--- src/rtl/fu_cdb_if.sv ---
`default_nettype none
// ============================================================================
// Module   : fu_cdb_if
// Brief    : FU result channels in, CDB broadcast ports out, plus flush and
//            sticky overflow for the writeback / CDB arbitration stage.
// Revision : 1.0 - initial release
// ============================================================================
interface fu_cdb_if #(
  parameter int NUM_FU    = 4,
  parameter int NUM_CDB   = 1,
  parameter int DATA_W    = 64,
  parameter int PRF_IDX_W = 6,
  parameter int ROB_IDX_W = 5
);
  logic                           flush_i;
  logic [NUM_FU-1:0]              fu_vld_i;
  logic [NUM_FU*PRF_IDX_W-1:0]    fu_tag_i;
  logic [NUM_FU*DATA_W-1:0]       fu_value_i;
  logic [NUM_FU*ROB_IDX_W-1:0]    fu_rob_idx_i;
  logic [NUM_FU-1:0]              fu_rdy_o;
  logic [NUM_CDB-1:0]             cdb_vld_o;
  logic [NUM_CDB-1:0]             cdb_wr_en_o;
  logic [NUM_CDB*PRF_IDX_W-1:0]   cdb_tag_o;
  logic [NUM_CDB*DATA_W-1:0]      cdb_value_o;
  logic [NUM_CDB*ROB_IDX_W-1:0]   cdb_rob_idx_o;
  logic                           overflow_o;

  // Execution units / recovery logic side
  modport master (
    output flush_i, fu_vld_i, fu_tag_i, fu_value_i, fu_rob_idx_i,
    input  fu_rdy_o, cdb_vld_o, cdb_wr_en_o, cdb_tag_o, cdb_value_o,
           cdb_rob_idx_o, overflow_o
  );

  // Arbitration stage side
  modport slave (
    input  flush_i, fu_vld_i, fu_tag_i, fu_value_i, fu_rob_idx_i,
    output fu_rdy_o, cdb_vld_o, cdb_wr_en_o, cdb_tag_o, cdb_value_o,
           cdb_rob_idx_o, overflow_o
  );
endinterface
`default_nettype wire

--- src/rtl/fu_cdb_arbiter.sv ---
`default_nettype none
// ============================================================================
// Module   : fu_cdb_arbiter
// Brief    : Per-FU result FIFOs drained by a round-robin arbiter onto
//            NUM_CDB registered CDB ports; flush squashes everything queued.
// Revision : 1.0 - initial release
// ============================================================================
module fu_cdb_arbiter #(
  parameter int NUM_FU    = 4,
  parameter int NUM_CDB   = 1,
  parameter int DEPTH     = 2,
  parameter int DATA_W    = 64,
  parameter int PRF_IDX_W = 6,
  parameter int ROB_IDX_W = 5,
  parameter int ZERO_TAG  = 31
) (
  input  logic    clk,
  input  logic    rst,
  fu_cdb_if.slave bus
);
  localparam int C_PTR_W = $clog2(DEPTH);
  localparam int C_CNT_W = $clog2(DEPTH + 1);
  localparam int C_RR_W  = $clog2(NUM_FU);
  localparam logic [PRF_IDX_W-1:0] C_ZERO_TAG = PRF_IDX_W'(ZERO_TAG);

  logic [PRF_IDX_W-1:0] r_tag_mem [NUM_FU][DEPTH];
  logic [DATA_W-1:0]    r_val_mem [NUM_FU][DEPTH];
  logic [ROB_IDX_W-1:0] r_rob_mem [NUM_FU][DEPTH];
  logic [C_PTR_W-1:0]   r_head    [NUM_FU];
  logic [C_PTR_W-1:0]   r_tail    [NUM_FU];
  logic [C_CNT_W-1:0]   r_count   [NUM_FU];
  logic [C_RR_W-1:0]    r_rr;
  logic                 r_overflow;

  logic                 r_cdb_vld   [NUM_CDB];
  logic                 r_cdb_wr_en [NUM_CDB];
  logic [PRF_IDX_W-1:0] r_cdb_tag   [NUM_CDB];
  logic [DATA_W-1:0]    r_cdb_val   [NUM_CDB];
  logic [ROB_IDX_W-1:0] r_cdb_rob   [NUM_CDB];

  logic [NUM_FU-1:0]    w_rdy;
  logic [NUM_FU-1:0]    w_push;
  logic [NUM_FU-1:0]    w_grant;
  logic [C_RR_W-1:0]    w_nxt_rr;
  logic                 w_port_vld  [NUM_CDB];
  logic [PRF_IDX_W-1:0] w_port_tag  [NUM_CDB];
  logic [DATA_W-1:0]    w_port_val  [NUM_CDB];
  logic [ROB_IDX_W-1:0] w_port_rob  [NUM_CDB];
  logic                 w_drop;

  // Ready is based on the registered count only; a push needs ready and no flush
  always_comb begin
    w_rdy  = '0;
    w_push = '0;
    w_drop = 1'b0;
    for (int i = 0; i < NUM_FU; i++) begin
      w_rdy[i]  = (r_count[i] < C_CNT_W'(DEPTH)) && !rst;
      w_push[i] = bus.fu_vld_i[i] && w_rdy[i] && !bus.flush_i;
      if (bus.fu_vld_i[i] && !w_rdy[i]) w_drop = 1'b1;
    end
  end

  // Round-robin scan from r_rr: the first NUM_CDB non-empty heads win, in scan order
  always_comb begin
    int n;
    int idx_int;
    logic [C_RR_W-1:0] idx;
    w_grant  = '0;
    w_nxt_rr = r_rr;
    n        = 0;
    for (int p = 0; p < NUM_CDB; p++) begin
      w_port_vld[p] = 1'b0;
      w_port_tag[p] = C_ZERO_TAG;
      w_port_val[p] = '0;
      w_port_rob[p] = '0;
    end
    for (int k = 0; k < NUM_FU; k++) begin
      idx_int = int'(r_rr) + k;
      if (idx_int >= NUM_FU) idx_int = idx_int - NUM_FU;
      idx = C_RR_W'(idx_int);
      if ((n < NUM_CDB) && (r_count[idx] != '0)) begin
        w_grant[idx]  = 1'b1;
        w_port_vld[n] = 1'b1;
        w_port_tag[n] = r_tag_mem[idx][r_head[idx]];
        w_port_val[n] = r_val_mem[idx][r_head[idx]];
        w_port_rob[n] = r_rob_mem[idx][r_head[idx]];
        w_nxt_rr      = (idx_int == NUM_FU - 1) ? '0 : C_RR_W'(idx_int + 1);
        n             = n + 1;
      end
    end
  end

  // Per-channel FIFO storage, pointers and occupancy; flush empties every queue
  always_ff @(posedge clk) begin
    for (int i = 0; i < NUM_FU; i++) begin
      if (rst || bus.flush_i) begin
        r_head[i]  <= '0;
        r_tail[i]  <= '0;
        r_count[i] <= '0;
      end else begin
        if (w_push[i]) begin
          r_tag_mem[i][r_tail[i]] <= bus.fu_tag_i[i*PRF_IDX_W +: PRF_IDX_W];
          r_val_mem[i][r_tail[i]] <= bus.fu_value_i[i*DATA_W +: DATA_W];
          r_rob_mem[i][r_tail[i]] <= bus.fu_rob_idx_i[i*ROB_IDX_W +: ROB_IDX_W];
          r_tail[i]               <= r_tail[i] + C_PTR_W'(1);
        end
        if (w_grant[i]) r_head[i] <= r_head[i] + C_PTR_W'(1);
        if (w_push[i] && !w_grant[i]) begin
          r_count[i] <= r_count[i] + C_CNT_W'(1);
        end else if (!w_push[i] && w_grant[i]) begin
          r_count[i] <= r_count[i] - C_CNT_W'(1);
        end
      end
    end
  end

  // Registered CDB ports: one cycle per grant, idle values otherwise
  always_ff @(posedge clk) begin
    for (int p = 0; p < NUM_CDB; p++) begin
      if (rst || bus.flush_i || !w_port_vld[p]) begin
        r_cdb_vld[p]   <= 1'b0;
        r_cdb_wr_en[p] <= 1'b0;
        r_cdb_tag[p]   <= C_ZERO_TAG;
        r_cdb_val[p]   <= '0;
        r_cdb_rob[p]   <= '0;
      end else begin
        r_cdb_vld[p]   <= 1'b1;
        r_cdb_wr_en[p] <= (w_port_tag[p] != C_ZERO_TAG);
        r_cdb_tag[p]   <= w_port_tag[p];
        r_cdb_val[p]   <= w_port_val[p];
        r_cdb_rob[p]   <= w_port_rob[p];
      end
    end
  end

  // Round-robin pointer and sticky overflow both survive a flush
  always_ff @(posedge clk) begin
    if (rst) begin
      r_rr       <= '0;
      r_overflow <= 1'b0;
    end else begin
      if (!bus.flush_i) r_rr <= w_nxt_rr;
      if (w_drop) r_overflow <= 1'b1;
    end
  end

  assign bus.fu_rdy_o   = w_rdy;
  assign bus.overflow_o = r_overflow;

  for (genvar p = 0; p < NUM_CDB; p++) begin : g_port
    assign bus.cdb_vld_o[p]                              = r_cdb_vld[p];
    assign bus.cdb_wr_en_o[p]                            = r_cdb_wr_en[p];
    assign bus.cdb_tag_o[p*PRF_IDX_W +: PRF_IDX_W]       = r_cdb_tag[p];
    assign bus.cdb_value_o[p*DATA_W +: DATA_W]           = r_cdb_val[p];
    assign bus.cdb_rob_idx_o[p*ROB_IDX_W +: ROB_IDX_W]   = r_cdb_rob[p];
  end : g_port

endmodule
`default_nettype wire

--- src/flat_wrapper.sv ---
// flat-port wrapper written by rule: the top's interface ports become plain ports
module fu_cdb_arbiter_flat 
#(
  parameter int NUM_FU    = 4,
  parameter int NUM_CDB   = 1,
  parameter int DEPTH     = 2,
  parameter int DATA_W    = 64,
  parameter int PRF_IDX_W = 6,
  parameter int ROB_IDX_W = 5,
  parameter int ZERO_TAG  = 31
)
  (clk, rst, bus_flush_i, bus_fu_vld_i, bus_fu_tag_i, bus_fu_value_i, bus_fu_rob_idx_i, bus_fu_rdy_o, bus_cdb_vld_o, bus_cdb_wr_en_o, bus_cdb_tag_o, bus_cdb_value_o, bus_cdb_rob_idx_o, bus_overflow_o);
  fu_cdb_if #(.NUM_FU(NUM_FU), .NUM_CDB(NUM_CDB), .DATA_W(DATA_W), .PRF_IDX_W(PRF_IDX_W), .ROB_IDX_W(ROB_IDX_W)) bus_i ();
  input  logic clk;
  input  logic rst;
  input wire logic [$bits(bus_i.flush_i)-1:0] bus_flush_i;
  input wire logic [$bits(bus_i.fu_vld_i)-1:0] bus_fu_vld_i;
  input wire logic [$bits(bus_i.fu_tag_i)-1:0] bus_fu_tag_i;
  input wire logic [$bits(bus_i.fu_value_i)-1:0] bus_fu_value_i;
  input wire logic [$bits(bus_i.fu_rob_idx_i)-1:0] bus_fu_rob_idx_i;
  output wire logic [$bits(bus_i.fu_rdy_o)-1:0] bus_fu_rdy_o;
  output wire logic [$bits(bus_i.cdb_vld_o)-1:0] bus_cdb_vld_o;
  output wire logic [$bits(bus_i.cdb_wr_en_o)-1:0] bus_cdb_wr_en_o;
  output wire logic [$bits(bus_i.cdb_tag_o)-1:0] bus_cdb_tag_o;
  output wire logic [$bits(bus_i.cdb_value_o)-1:0] bus_cdb_value_o;
  output wire logic [$bits(bus_i.cdb_rob_idx_o)-1:0] bus_cdb_rob_idx_o;
  output wire logic [$bits(bus_i.overflow_o)-1:0] bus_overflow_o;
  assign bus_i.flush_i = bus_flush_i;
  assign bus_i.fu_vld_i = bus_fu_vld_i;
  assign bus_i.fu_tag_i = bus_fu_tag_i;
  assign bus_i.fu_value_i = bus_fu_value_i;
  assign bus_i.fu_rob_idx_i = bus_fu_rob_idx_i;
  assign bus_fu_rdy_o = bus_i.fu_rdy_o;
  assign bus_cdb_vld_o = bus_i.cdb_vld_o;
  assign bus_cdb_wr_en_o = bus_i.cdb_wr_en_o;
  assign bus_cdb_tag_o = bus_i.cdb_tag_o;
  assign bus_cdb_value_o = bus_i.cdb_value_o;
  assign bus_cdb_rob_idx_o = bus_i.cdb_rob_idx_o;
  assign bus_overflow_o = bus_i.overflow_o;
  fu_cdb_arbiter #(.NUM_FU(NUM_FU), .NUM_CDB(NUM_CDB), .DEPTH(DEPTH), .DATA_W(DATA_W), .PRF_IDX_W(PRF_IDX_W), .ROB_IDX_W(ROB_IDX_W), .ZERO_TAG(ZERO_TAG)) u_core (.clk(clk), .rst(rst), .bus(bus_i));
endmodule
--- config.mk ---
export PLATFORM = asap7
export DESIGN_NAME = fu_cdb_arbiter_flat
export DESIGN_NICKNAME = d
export VERILOG_FILES = /design/src/rtl/fu_cdb_if.sv /design/src/rtl/fu_cdb_arbiter.sv /design/src/flat_wrapper.sv
export SDC_FILE = /design/constraint.sdc
export NUM_CORES = 1
export LEC_CHECK = 0
export ABC_AREA = 1
export BUFFER_PORTS_ARGS = -buffer_cell BUFx2_ASAP7_75t_R
export CORE_MARGIN = 1
export CORE_UTILIZATION = 25
export CORNER = TC
export DETAILED_ROUTE_END_ITERATION = 16
export SETUP_SLACK_MARGIN = 20.0
export SYNTH_ARGS = -nofsm -noshare
export SYNTH_HDL_FRONTEND = slang
export SYNTH_SLANG_ARGS = --single-unit
--- constraint.sdc ---
# times in ps, capacitances in fF
create_clock -name clk -period 402 [get_ports clk]
set_input_delay 40.2 -clock clk [delete_from_list [all_inputs] [get_ports clk]]
set_output_delay 40.2 -clock clk [all_outputs]
set_load 3 [all_outputs]
# Yosys cells after proc, flatten, opt, wreduce, memory -nomap -nowiden
# Memory sizes are Yosys's and may differ from the RTL's.
# Index checks and enable logic that the tools add are counted.
# classes
n_addsub	29
mul	0
div	0
magnitude_cmp	37
eq_ne	5
shifts	0
mux	223
bitwise	31
n_reduce_logical	66
# op_table
cell	count
$mux 64	24
$mux 128	4
$demux 64 s1	4
$bwmux 64	3
$mux 32	6
$mux 6	24
$eq 32x3->1 const B	4
$lt 32x2->1 const B	4
$mux 5	24
$ge 32x4->1 const B	3
$sub 32x4->32 const B	3
$mux 1	88
$ge 32x1->1 const B	2
$reduce_or 64->1	1
$mux 12	4
$mux 10	4
$logic_and 1x1->1	38
$add 32x2->32 const B	1
$mux 2	16
$demux 6 s1	4
$demux 5 s1	4
$or 1x1->1	19
$bwmux 6	3
$ge 2x2->1 const B	8
other kinds (30)	96
# word_totals
register_bits	3
latchBits	0
mem_bits_rw	693
rom_bits	0
input_bits	307
output_inout_bits	82
wordCells	404
mem_count	11
# mem_list
name	words	word_bits	rd	rd_ports_with_merged_regs	write_ports	line	text
u_core.r_val_mem	4	128	4	0	4	fu_cdb_arbiter.sv:27	logic [DATA_W-1:0] r_val_mem [NUM_FU][DEPTH];
u_core.r_cdb_val	1	64	1	0	1	fu_cdb_arbiter.sv:38	logic [DATA_W-1:0] r_cdb_val [NUM_CDB];
u_core.r_tag_mem	4	12	4	0	4	fu_cdb_arbiter.sv:26	logic [PRF_IDX_W-1:0] r_tag_mem [NUM_FU][DEPTH];
u_core.r_rob_mem	4	10	4	0	4	fu_cdb_arbiter.sv:28	logic [ROB_IDX_W-1:0] r_rob_mem [NUM_FU][DEPTH];
u_core.r_count	4	2	8	0	4	fu_cdb_arbiter.sv:31	logic [C_CNT_W-1:0] r_count [NUM_FU];
u_core.r_cdb_tag	1	6	1	0	1	fu_cdb_arbiter.sv:37	logic [PRF_IDX_W-1:0] r_cdb_tag [NUM_CDB];
5 more memories	--	--	--	--	--	--	

# Longest topological paths before layout
# Gate-level depths: netlist of the first run.
# An unclocked memory read counts as a cell.
# depth
ltp_word	21
ltp_mapped	15
mapped_depth_nobuf	12

# Worst setup path after synthesis of the first run
# Ideal clock, no wire load.
# synth_timing
path_kind	reg-to-reg
from	register u_core.r_rr[0]
to	memory u_core.r_cdb_wr_en[0]
setup_time_ps	20.7
t_arrival_ps	326.3
required_ps	381.3
slack_ps	55.0
stages_incl_launch_ff	16
n_path_buf	4
synth_period_minus_slack_ps	347.0
path_cell_list	DFFHQNx1 BUFx6f INVx3 BUFx6f BUFx3 BUFx2 NOR2x1 OAI21x1 OAI21x1 NAND2x1 NAND2x1 NOR2x1 AOI21x1 NAND2x1 NOR3x1 AOI21x1
# synth_between
elab_chain_len	21
elab_cells_between_ends	87
classes_between	add/sub (9); order compare (13); eq/ne (1); mux (41); bitwise (7); reduce/logical (13); memory (3)
# synth_lines
element	line	text
start, declared	fu_cdb_arbiter.sv:32	logic [C_RR_W-1:0] r_rr;
start signal, assigned	fu_cdb_arbiter.sv:142	if (!bus.flush_i) r_rr <= w_nxt_rr;
parallel branches: the longest is 21 deep, another holds $sub 32x4->32	--	
end, declared	fu_cdb_arbiter.sv:36	logic r_cdb_wr_en [NUM_CDB];
# Parallel ways; which one is timed is not known. The select of a mux whose other input is x is not followed.

# Worst setup path after layout of the first run
# layout_timing
from	register u_core.r_rr[0]
to	memory u_core.r_cdb_val[0][41]
# layout_between
elab_chain_len	21
elab_cells_between_ends	86
classes_between	add/sub (9); order compare (13); mux (41); bitwise (7); reduce/logical (13); memory (3)
# layout_lines
element	line
parallel branches: the longest is 21 deep, another holds $sub 32x4->32	--
end, declared	fu_cdb_arbiter.sv:38
# Parallel ways; which one is timed is not known. The select of a mux whose other input is x is not followed.

==> results of run 1 <==
==> cells by family (layout without fill, tap and decap cells) <==
kind of cell | count (synthesis) | after routing
xor+xnor | 6 | 6
buf+inv | 1010 | 2433
compound gates | 2503 | 2503
simple gates | 2130 | 2130
flops | 696 | 696
==> sequential cells by signal, summed over array words and instances (netlist names), 2 cells and up <==
signal            count
u_core.r_val_mem    512
u_core.r_cdb_val     64
u_core.r_head         4
u_core.r_rr           2
u_core.r_count        8
u_core.r_cdb_rob      5
u_core.r_cdb_tag      6
u_core.r_tag_mem     48
u_core.r_rob_mem     40
u_core.r_tail         4
==> metal layers <==
metal	vias to the layer above	GRT usage (%)
M1	23800	-
M4	499	2.32
M2	34800	22.6
M3	4357	19.6
M7	-	0
M5	10	1.49
M6	0	0
==> stage by stage <==
stage                     power, mW  setup TNS, ps  utilization, %  setup slack (ps)
after floorplan                14.5              0               -              55.0
after CTS                      19.2              0            30.5              15.3
final                          20.1          -16.0            31.3             -7.22
after detailed placement       16.5              0            26.6             0.263
after global routing           20.7          -44.2            31.3             -14.1
after global placement         16.4          -1.58            26.6            -0.704
==> final timing paths <==
kind	startpoint	end	slack, ps	cells past startpoint
worst max-delay path	u_core.r_rr[0]	u_core.r_cdb_val[0][41]	-7	10
worst min-delay path	bus_fu_value_i[190]	u_core.r_val_mem[2][126]	17	5
worst max register to register	u_core.r_rr[0]	u_core.r_cdb_val[0][41]	-7	10
worst min register to register	u_core.r_val_mem[2][103]	u_core.r_val_mem[2][103]	69	2
==> repair_timing <==
item	in CTS	in global routing
setup endpoints to repair	67	146
endpoints found under the hold margin	608	0
hold buffers	1116	0
gates cloned	0	26
setup buffers	6	62
pin swaps	16	105
resized for setup	28	186
==> where the power goes <==
group	switching, mW	total, mW	internal [mW]
Combinational	6.71	13.5	6.84
Clock	0.845	2.22	1.38
Sequential	0.724	4.30	3.58
Total	8.28	20.1	11.8
==> cell usage in the layout, fill, tap and decap left out, types with 4 or more instances in the layout <==
cell type / count
AND2x2: 551
AND2x4: 39
AND3x1: 302
AO21x1: 1562
AOI211x1: 65
AOI21x1: 180
BUFx10: 17
BUFx12f: 44
BUFx16f: 20
BUFx2: 1509
BUFx24: 57
BUFx3: 173
BUFx4: 5
BUFx4f: 19
BUFx6f: 109
DFFHQNx1: 692
DFFHQNx3: 4
INVx1: 451
INVx3: 18
NAND2x1: 469
NAND2x2: 19
NAND3x1: 19
NOR2x1: 627
NOR2x2: 11
NOR3x1: 5
OA211x2: 65
OA21x2: 456
OAI21x1: 172
OR2x2: 71
OR3x1: 10
XOR2x2: 5
==> final cells by class <==
| cell class | instances | area (µm²) |
|---|---|---|
| Multi-Input combinational cell | 4639 | 437 |
| Fill cell | 12800 | 1910 |
| Inverter | 463 | 20.9 |
| Timing Repair Buffer | 1888 | 166 |
| Tap cell | 587 | 17.1 |
| Clock inverter | 15 | 1.31 |
| Clock buffer | 67 | 24.5 |
| Sequential cell | 696 | 203 |
==> worst max-delay path: stages (launching register included) <==
cell	delay [ps]
DFFHQNx3	70
BUFx12f	27
INVx11	16
BUFx24	31
BUFx12f	41
AO21x1	47
AO21x1	25
AO21x1	26
AOI21x1	14
AOI211x1	20
AOI21x1	15
==> results.md, run 1 <==
* Violated checks: negative setup slack
* CTS root buf: BUFx16f
* RSZ-0062 raised after global routing: yes
* Final layout net count at 8041
* Die X at 54.8 µm
* Crit path kind: reg -> reg
* Clock transition at path regs at 16 ps
* Clk Latency, worst-skew pair at 95 ps
* Final hold violation count at 0
* Clk sinks at 696
* Placed cell count at 7061
* P per Cell Area at 23100 nW/µm²
* Crit path max fanout at 39
* Routed WL at 25.6 mm
* TritonCTS clock tree: built
* Largest family of logic cells by synthesized area: compound AO/OA/AOI/OAI gates
* PortBufs at 388
* Post-route ant nets at 0
* Layout Area Growth over Synthesis at 24.7%
* Finished Cell Area at 870 µm²
* IO Pins at 389
* Outcome: complete, but fails checks
* WL M4 at 2.99 mm
* Crit path capture type: register
* Vias per Instance at 7.60
* Placer Congestion at 0.571
* Die Footprint at 3010 µm²
* Pins Over Slew Limit at 0
* Core ar. at 2780 µm²
* WP data arrival at 484 ps
* Max cap viols at 0
* HPWL Detailed at 16.6 mm
* # rows at 195
* Syn Inst Count at 6345
* N_diodes at 0
* Synth async-reset ratio at 0%
* Total iterations of the first detailed-routing run at 4
* Layout cell share with drive strength beyond 1 at 41.3%
* Top-area cell type share of the netlist area at 29.1%
* Yosys Warn Count at 1
* Compound-gate portion of the synthesized area at 34.9%
* Layout Cells excl Fill at 8355
* Post-Synthesis Cell Area at 698 µm²
* Area contributors post-synth: DFFHQNx1 (29%), AO21x1 (20%), NOR2x1 (8.0%)
* Total track usage at 9.49%
* Final worst slack at -7.22 ps
* Part of the Yosys area used for sequential elements at 29.1%
* Avg WL per Cell at 3.06 µm
* Starting density of the core at 25.1%
* Die height at 54.8 µm
* Routed length on M2 at 9.65 mm
* Synth top cells by count: AO21x1 (1563), DFFHQNx1 (696), NOR2x1 (635)
* Slew margin rel. at 15.8%
* Distinct cells, synth at 33
* Placement Cell Area at 738 µm²
* Fin crit period at 409 ps
* Max Root-Sink Buffers at 3
* Fin crit share at 102%
* Critical Path RT at 477 ps
* Worst Skew at 9.44 ps
* Detailed router's first-iteration violation count at 1083
* Measured slew at the worst slew-check pin at 270 ps
* Routed via count at 63500
* First-pass GRT wire length at 34.9 mm
* Highest metal used: M6
* XOR/XNOR share of the synthesized area at 0.138%
* Max Clk Rate at 2440 MHz
* Total gr overflow at 0
* Vias in the first global route at 56300
* Pleak at 822 nW
* Post-synth top area cell: DFFHQNx1
* Hold slack at 16.6 ps
* CTS Buf Count at 46
* Hold WC Path Type: in -> reg
* Simple-gate area share of the yosys netlist at 27.1%
* Peak VDD IR at 9.59 mV
* Mean Syn Cell Area at 0.110 µm²
* Largest net degree at the start of global routing at 137
* Post-synthesis register bit count at 696
* Setup crit start kind: register
* Count leader, synth: AO21x1
* # DRC at 0
* Adder-cell share of the synthesized area at 0%
* H-tree levels at 2
* M3 routed WL at 12.3 mm
* Predominant post-synthesis flop cell: DFFHQNx1
* Final Setup Violations at 4
* Synth Net Count at 6652
No activity file was read; power rests on OpenSTA's default activity.
==> run 2, diff against run 1 <==
--- a/config.mk
+++ b/config.mk
@@ -12,6 +12,8 @@
 export CORNER = TC
 export DETAILED_ROUTE_END_ITERATION = 16
 export SETUP_SLACK_MARGIN = 20.0
+export SKIP_CTS_REPAIR_TIMING = 1
+export SLEW_MARGIN = 10
 export SYNTH_ARGS = -nofsm -noshare
 export SYNTH_HDL_FRONTEND = slang
 export SYNTH_SLANG_ARGS = --single-unit
==> constraint.sdc (replaced) <==
# times in ps, capacitances in fF
create_clock -name clk -period 350 [get_ports clk]
set_input_delay 35 -clock clk [delete_from_list [all_inputs] [get_ports clk]]
set_output_delay 35 -clock clk [all_outputs]
set_load 3 [all_outputs]
==> run 2 against run 1 <==
  * Clock skew is 2.4 ps higher
  * The run still ends with negative setup slack unresolved
  * Final cell count decreased by 0.93%
  * Total power up 14%
  * Sequential power increased by 15%
  * Die area is the same
  * Clock power increased by 18%
  * Maximum frequency increased by 2.4%
  * Largest power group unchanged
  * Worst setup slack lost 43 ps
  * Wire length is 4.4% lower
  * First-iteration DRC count shrank 2.3%
  * Utilization shrank 0.29 points
==> results.md, run 2 (synthesized netlist as in run 1, its figures left out) <==
* Pleak at 812 nW (was 822 nW)
* RSZ-0062 raised after global routing: yes (unchanged)
* Violated checks: negative setup slack (unchanged)
* CTS root buf: BUFx16f (unchanged)
* Fin crit share at 114% (was 102%)
* Clk Latency, worst-skew pair at 97 ps (was 95 ps)
* Core ar. at 2780 µm² (unchanged)
* N_diodes at 0 (unchanged)
* Routed via count at 62600 (was 63500)
* Post-route ant nets at 0 (unchanged)
* Crit path capture type: register (unchanged)
* P per Cell Area at 26600 nW/µm² (was 23100 nW/µm²)
* # rows at 195 (unchanged)
* Worst Skew at 11.9 ps (was 9.44 ps)
* Measured slew at the worst slew-check pin at 242 ps (was 270 ps)
* Hold slack at 3.92 ps (was 16.6 ps)
* Final worst slack at -49.8 ps (was -7.22 ps)
* IO Pins at 389 (unchanged)
* Layout Area Growth over Synthesis at 23.6% (was 24.7%)
* Fill cell count at 12800 (about the same)
* Clock transition at path regs at 16 ps (about the same)
* PortBufs at 388 (unchanged)
* Crit path max fanout at 51 (was 39)
* Multi-input combinational cell area at 436 µm² (was 437 µm²)
* HPWL Detailed at 17.7 mm (was 16.6 mm)
* Die height at 54.8 µm (unchanged)
* Slew margin rel. at 24.2% (was 15.8%)
* Peak VDD IR at 8.56 mV (was 9.59 mV)
* Hold Path Stages at 4 (was 5)
* Placer Congestion at 0.587 (was 0.571)
* RR Startpoint: u_core.r_rr[0] (unchanged)
* Reg2Reg Setup Slack at -50 ps (was -7 ps)
* Starting density of the core at 25.1% (unchanged)
* Tot Pwr at 23.0 mW (was 20.1 mW)
* Max Root-Sink Buffers at 3 (unchanged)
* Largest net degree at the start of global routing at 68 (was 137)
* Max Clk Rate at 2500 MHz (was 2440 MHz)
* Worst Hold End: u_core.r_val_mem[0][94] (was u_core.r_val_mem[2][126])
* Setup crit start kind: register (unchanged)
* Clk sinks at 696 (unchanged)
* Vias in the first global route at 51000 (was 56300)
* Pins Over Slew Limit at 0 (unchanged)
* # DRC at 0 (unchanged)
* Critical Path RT at 436 ps (was 477 ps)
* Final layout net count at 7963 (was 8041)
* FF-to-FF path depth at 10 (unchanged)
* WP data arrival at 485 ps (was 484 ps)
* Total gr overflow at 0 (unchanged)
* Avg WL per Cell at 2.95 µm (was 3.06 µm)
* Crit path kind: reg -> reg (unchanged)
* Max cap viols at 0 (unchanged)
* Setup_tns at -2593 ps (was -16.0 ps)
* Vias per Instance at 7.57 (was 7.60)
* Die Footprint at 3010 µm² (unchanged)
* Routed WL at 24.5 mm (was 25.6 mm)
* Number of flip-flops in the largest register at 512 (unchanged)
* Finished Cell Area at 862 µm² (was 870 µm²)
* Critical path origin: u_core.r_rr[0] (unchanged)
* Final Setup Violations at 90 (was 4)
* Most frequent cells in the layout: AO21x1 (1561), BUFx2 (1307), DFFHQNx1 (692), NOR2x1 (629), AND2x2 (572) (was AO21x1 (1562), BUFx2 (1509), DFFHQNx1 (692), NOR2x1 (627), AND2x2 (551))
* H-tree levels at 2 (unchanged)
* First-pass GRT wire length at 33.0 mm (was 34.9 mm)
* Fin crit period at 400 ps (was 409 ps)
* Total iterations of the first detailed-routing run at 4 (unchanged)
* Commonest non-fill, non-tap cell in the layout: AO21x1 (unchanged)
* Detailed router's first-iteration violation count at 1058 (was 1083)
* Hold path start: bus_fu_value_i[30] (was bus_fu_value_i[190])
* Total track usage at 9.11% (was 9.49%)
* Final hold violation count at 0 (unchanged)
* Layout cell share with drive strength beyond 1 at 40.7% (was 41.3%)
* Register area at 203 µm² (unchanged)
* CTS Buf Count at 46 (unchanged)
* TritonCTS clock tree: built (unchanged)
* DP Worst Slack at -33.5 ps (was 0.263 ps)
* Die X at 54.8 µm (unchanged)
* Outcome: complete, but fails checks (unchanged)
* FF-to-FF End: u_core.r_cdb_val[0][15] (was u_core.r_cdb_val[0][41])
* Placement Cell Area at 756 µm² (was 738 µm²)
* Hold WC Path Type: in -> reg (unchanged)
-- run 2: report_power, final --
group	switching (mW)	internal, mW	leakage (nW)	total (mW)
clock network	0.999	1.63	42.5	2.63
logic	7.61	7.78	612	15.4
registers	0.832	4.11	157	4.94
total	9.44	13.5	812	23.0
-- run 2: worst max path at each step --
stage / cells past startpoint / slack (ps) / end
global route: 12 / -47 / u_core.r_cdb_val[0][48]
CTS: 11 / -39 / u_core.r_cdb_val[0][41]
floorplan: 11 / 12 / u_core.r_cdb_rob[0][0]
global placement: 11 / -32 / u_core.r_cdb_val[0][41]
finish: 10 / -50 / u_core.r_cdb_val[0][15]
detailed placement: 13 / -33 / u_core.r_count[2][0]
-- run 2: area by class of cell --
| class | count | area share (%) |
|---|---|---|
| clock buffers | 67 | 2.89 |
| clock inverters | 15 | 0.313 |
| repair buffers | 1810 | 18.3 |
| well taps | 587 | 1.99 |
| flip-flops and latches | 696 | 23.6 |
| multi-input cells | 4639 | 50.5 |
| inverters | 463 | 2.42 |
-- run 2: metal layers --
layer  wire, µm  global-route usage, %
M2         9630                   21.5
M3        11500                   17.8
M4         2680                   3.16
M5          589                   2.01
M6            5                      0
M7            0                      0
-- run 2: critical path: stages (launching register included) --
cell	delay, ps
DFFHQNx3	75
BUFx6f	28
XNOR2x2	47
BUFx3	26
BUFx6f	24
BUFx10	30
AND2x4	44
AO21x1	22
AO21x1	22
NAND2x1	13
AOI21x1	13
-- run 2: stage by stage --
stage               util (%)  instances
detailed placement      27.2       7223
finish                  31.0       8277
CTS                     28.2       7305
floorplan                  -       6345
global route            31.0       8277
global placement        27.2       7223
==> run 3, diff against run 2 <==
--- a/config.mk
+++ b/config.mk
@@ -7,10 +7,13 @@
 export LEC_CHECK = 0
 export ABC_AREA = 1
 export BUFFER_PORTS_ARGS = -buffer_cell BUFx2_ASAP7_75t_R
+export CELL_PAD_IN_SITES_DETAIL_PLACEMENT = 2
+export CELL_PAD_IN_SITES_GLOBAL_PLACEMENT = 2
 export CORE_MARGIN = 1
 export CORE_UTILIZATION = 25
 export CORNER = TC
 export DETAILED_ROUTE_END_ITERATION = 16
+export PLACE_DENSITY_LB_ADDON = 0.1
 export SETUP_SLACK_MARGIN = 20.0
 export SKIP_CTS_REPAIR_TIMING = 1
 export SLEW_MARGIN = 10
==> run 3 against run 2 <==
  * The flow still finishes with violations (negative setup slack)
  * Critical path type unchanged
  * Clock power grew 7.6%
  * Maximum frequency decreased by 2.7%
  * Clock skew up 1.0 ps
  * Register-to-register slack worse by 11 ps
  * Highest routed layer is now M5
  * Via count up 1.0%
  * Non-clock buffer count grew 181
  * Design area increased by 1.8%
==> results.md, run 3 (synthesized netlist as in run 1, its figures left out) <==
* Outcome: complete, but fails checks (unchanged)
* Violated checks: negative setup slack (unchanged)
* Routed length on M2 at 13.2 mm (was 9.63 mm)
* M3 routed WL at 14.1 mm (was 11.5 mm)
* P per Cell Area at 26800 nW/µm² (was 26600 nW/µm²)
* Critical Path RT at 436 ps (about the same)
* Crit path kind: reg -> reg (unchanged)
* Measured slew at the worst slew-check pin at 246 ps (was 242 ps)
* Max cap viols at 0 (unchanged)
* # rows at 195 (unchanged)
* Vias in the first global route at 54300 (was 51000)
* Crit path max fanout at 60 (was 51)
* Max Clk Rate at 2430 MHz (was 2500 MHz)
* Layout cell share with drive strength beyond 1 at 42.2% (was 40.7%)
* WP data arrival at 497 ps (was 485 ps)
* Max Root-Sink Buffers at 3 (unchanged)
* Final worst slack at -60.8 ps (was -49.8 ps)
* Hold Path Stages at 5 (was 4)
* First-pass GRT wire length at 38.2 mm (was 33.0 mm)
* Most frequent cells in the layout: AO21x1 (1561), BUFx2 (1440), DFFHQNx1 (692), NOR2x1 (632), AND2x2 (577) (was AO21x1 (1561), BUFx2 (1307), DFFHQNx1 (692), NOR2x1 (629), AND2x2 (572))
* Clk sinks at 696 (unchanged)
* Die Footprint at 3010 µm² (unchanged)
* CTS root buf: BUFx16f (unchanged)
* Starting density of the core at 25.1% (unchanged)
* Hold slack at 6.36 ps (was 3.92 ps)
* Register area at 203 µm² (about the same)
* Fin crit period at 411 ps (was 400 ps)
* Routed WL at 29.0 mm (was 24.5 mm)
* Commonest non-fill, non-tap cell in the layout: AO21x1 (unchanged)
* Post-route ant nets at 0 (unchanged)
* Total iterations of the first detailed-routing run at 4 (unchanged)
* Detailed router's first-iteration violation count at 900 (was 1058)
* Final hold violation count at 0 (unchanged)
* Layout Area Growth over Synthesis at 25.7% (was 23.6%)
* WL M4 at 1.17 mm (was 2.68 mm)
* Slew margin rel. at 23.2% (was 24.2%)
* PortBufs at 388 (unchanged)
* IO Pins at 389 (unchanged)
* FF-to-FF End: u_core.r_cdb_val[0][15] (unchanged)
* Die height at 54.8 µm (unchanged)
* Largest net degree at the start of global routing at 69 (was 68)
* Fill cell count at 16400 (was 12800)
* Total gr overflow at 0 (unchanged)
* RSZ-0062 raised after global routing: yes (unchanged)
* # DRC at 0 (unchanged)
* TritonCTS clock tree: built (unchanged)
* Pins Over Slew Limit at 0 (unchanged)
* FF-to-FF path depth at 9 (was 10)
* Placer Congestion at 0.570 (was 0.587)
* Total track usage at 10.7% (was 9.11%)
* CTS Buf Count at 49 (was 46)
* Hold path start: bus_fu_value_i[96] (was bus_fu_value_i[30])
* DP Worst Slack at -35.1 ps (was -33.5 ps)
* Number of flip-flops in the largest register at 512 (unchanged)
* Hold WC Path Type: in -> reg (unchanged)
* HPWL Detailed at 20.6 mm (was 17.7 mm)
* Peak VDD IR at 8.26 mV (was 8.56 mV)
* RR Startpoint: u_core.r_rr[0] (unchanged)
* Reg2Reg Setup Slack at -61 ps (was -50 ps)
* Clock transition at path regs at 17 ps (was 16 ps)
* Fin crit share at 117% (was 114%)
* Final Setup Violations at 91 (was 90)
* Clk Latency, worst-skew pair at 103 ps (was 97 ps)
* Worst Skew at 12.9 ps (was 11.9 ps)
* Crit path capture type: register (unchanged)
* Avg WL per Cell at 3.42 µm (was 2.95 µm)
* Routed via count at 63300 (was 62600)
* Pleak at 832 nW (was 812 nW)
* Setup crit start kind: register (unchanged)
* N_diodes at 0 (unchanged)
* Multi-input combinational cell area at 436 µm² (about the same)
* Highest metal used: M5 (was M6)
* Die X at 54.8 µm (unchanged)
* Core ar. at 2780 µm² (unchanged)
* H-tree levels at 2 (unchanged)
* Worst Hold End: u_core.r_val_mem[1][96] (was u_core.r_val_mem[0][94])
* Vias per Instance at 7.47 (was 7.57)
* Final layout net count at 8147 (was 7963)
-- run 3: cell count changes in the layout (fill, tap and decap cells not counted), moves of 5 or more --
cell	before	now
NAND2x2	9	21
BUFx3	265	305
BUFx2	1307	1440
BUFx6f	181	196
NAND2x1	479	467
AND2x2	572	577
AND2x4	18	13
BUFx12f	24	29
-- run 3: critical path, stage by stage, from the launching register on --
cell	delay, ps
DFFHQNx3	79
BUFx6f	27
XNOR2x2	44
BUFx3	36
BUFx10	32
AND2x4	51
AO21x1	22
AO21x1	26
NAND2x2	13
AOI21x1	13
-- run 3: final cells by class --
type                    instances  share of cell area [%]
clock buffers                  80                    3.20
flip-flops and latches        696                    23.1
multi-input cells            4639                    49.7
repair buffers               1991                    19.5
clock inverters                11                   0.121
well taps                     587                    1.95
inverters                     463                    2.38
-- run 3: worst max-delay path by stage --
stage | start | to | slack (ps) | cells after the start
floorplan | u_core.r_rr[0] | u_core.r_cdb_rob[0][0] | 12 | 11
global placement | u_core.r_rr[0] | u_core.r_cdb_val[0][42] | -34 | 11
detailed placement | u_core.r_rr[0] | u_core.r_cdb_val[0][52] | -35 | 11
CTS | u_core.r_rr[0] | u_core.r_cdb_val[0][13] | -38 | 11
global route | u_core.r_rr[0] | u_core.r_cdb_val[0][29] | -74 | 9
finish | u_core.r_rr[0] | u_core.r_cdb_val[0][15] | -61 | 9
-- run 3: through the flow --
stage          total power, mW  util (%)  std cells  TNS [ps]  instance area, µm²
6_report                  23.5      31.6       8467     -3097                 877
5_1_grt                   24.5      31.6       8467     -4091                 877
4_1_cts                   22.9      28.5       7375     -2464                 791
3_5_place_dp              20.1      27.4       7284     -2650                 762
3_3_place_gp              20.0      27.4       7284     -2425                 762
2_1_floorplan             16.7         -       6345         0                 700
-- run 3: report_power, final --
part | switching, mW | leakage [nW] | internal [mW]
logic | 7.91 | 628 | 7.83
registers | 0.850 | 157 | 4.11
clock network | 1.03 | 46.4 | 1.80
total | 9.78 | 832 | 13.7
-- run 3: layer usage --
layer | global-route usage [%] | vias to the layer above
M7 | 0 | -
M6 | 0 | 0
M5 | 1.28 | 0
M4 | 1.55 | 357
M3 | 22.0 | 2059
M2 | 27.0 | 36800
M1 | - | 24000
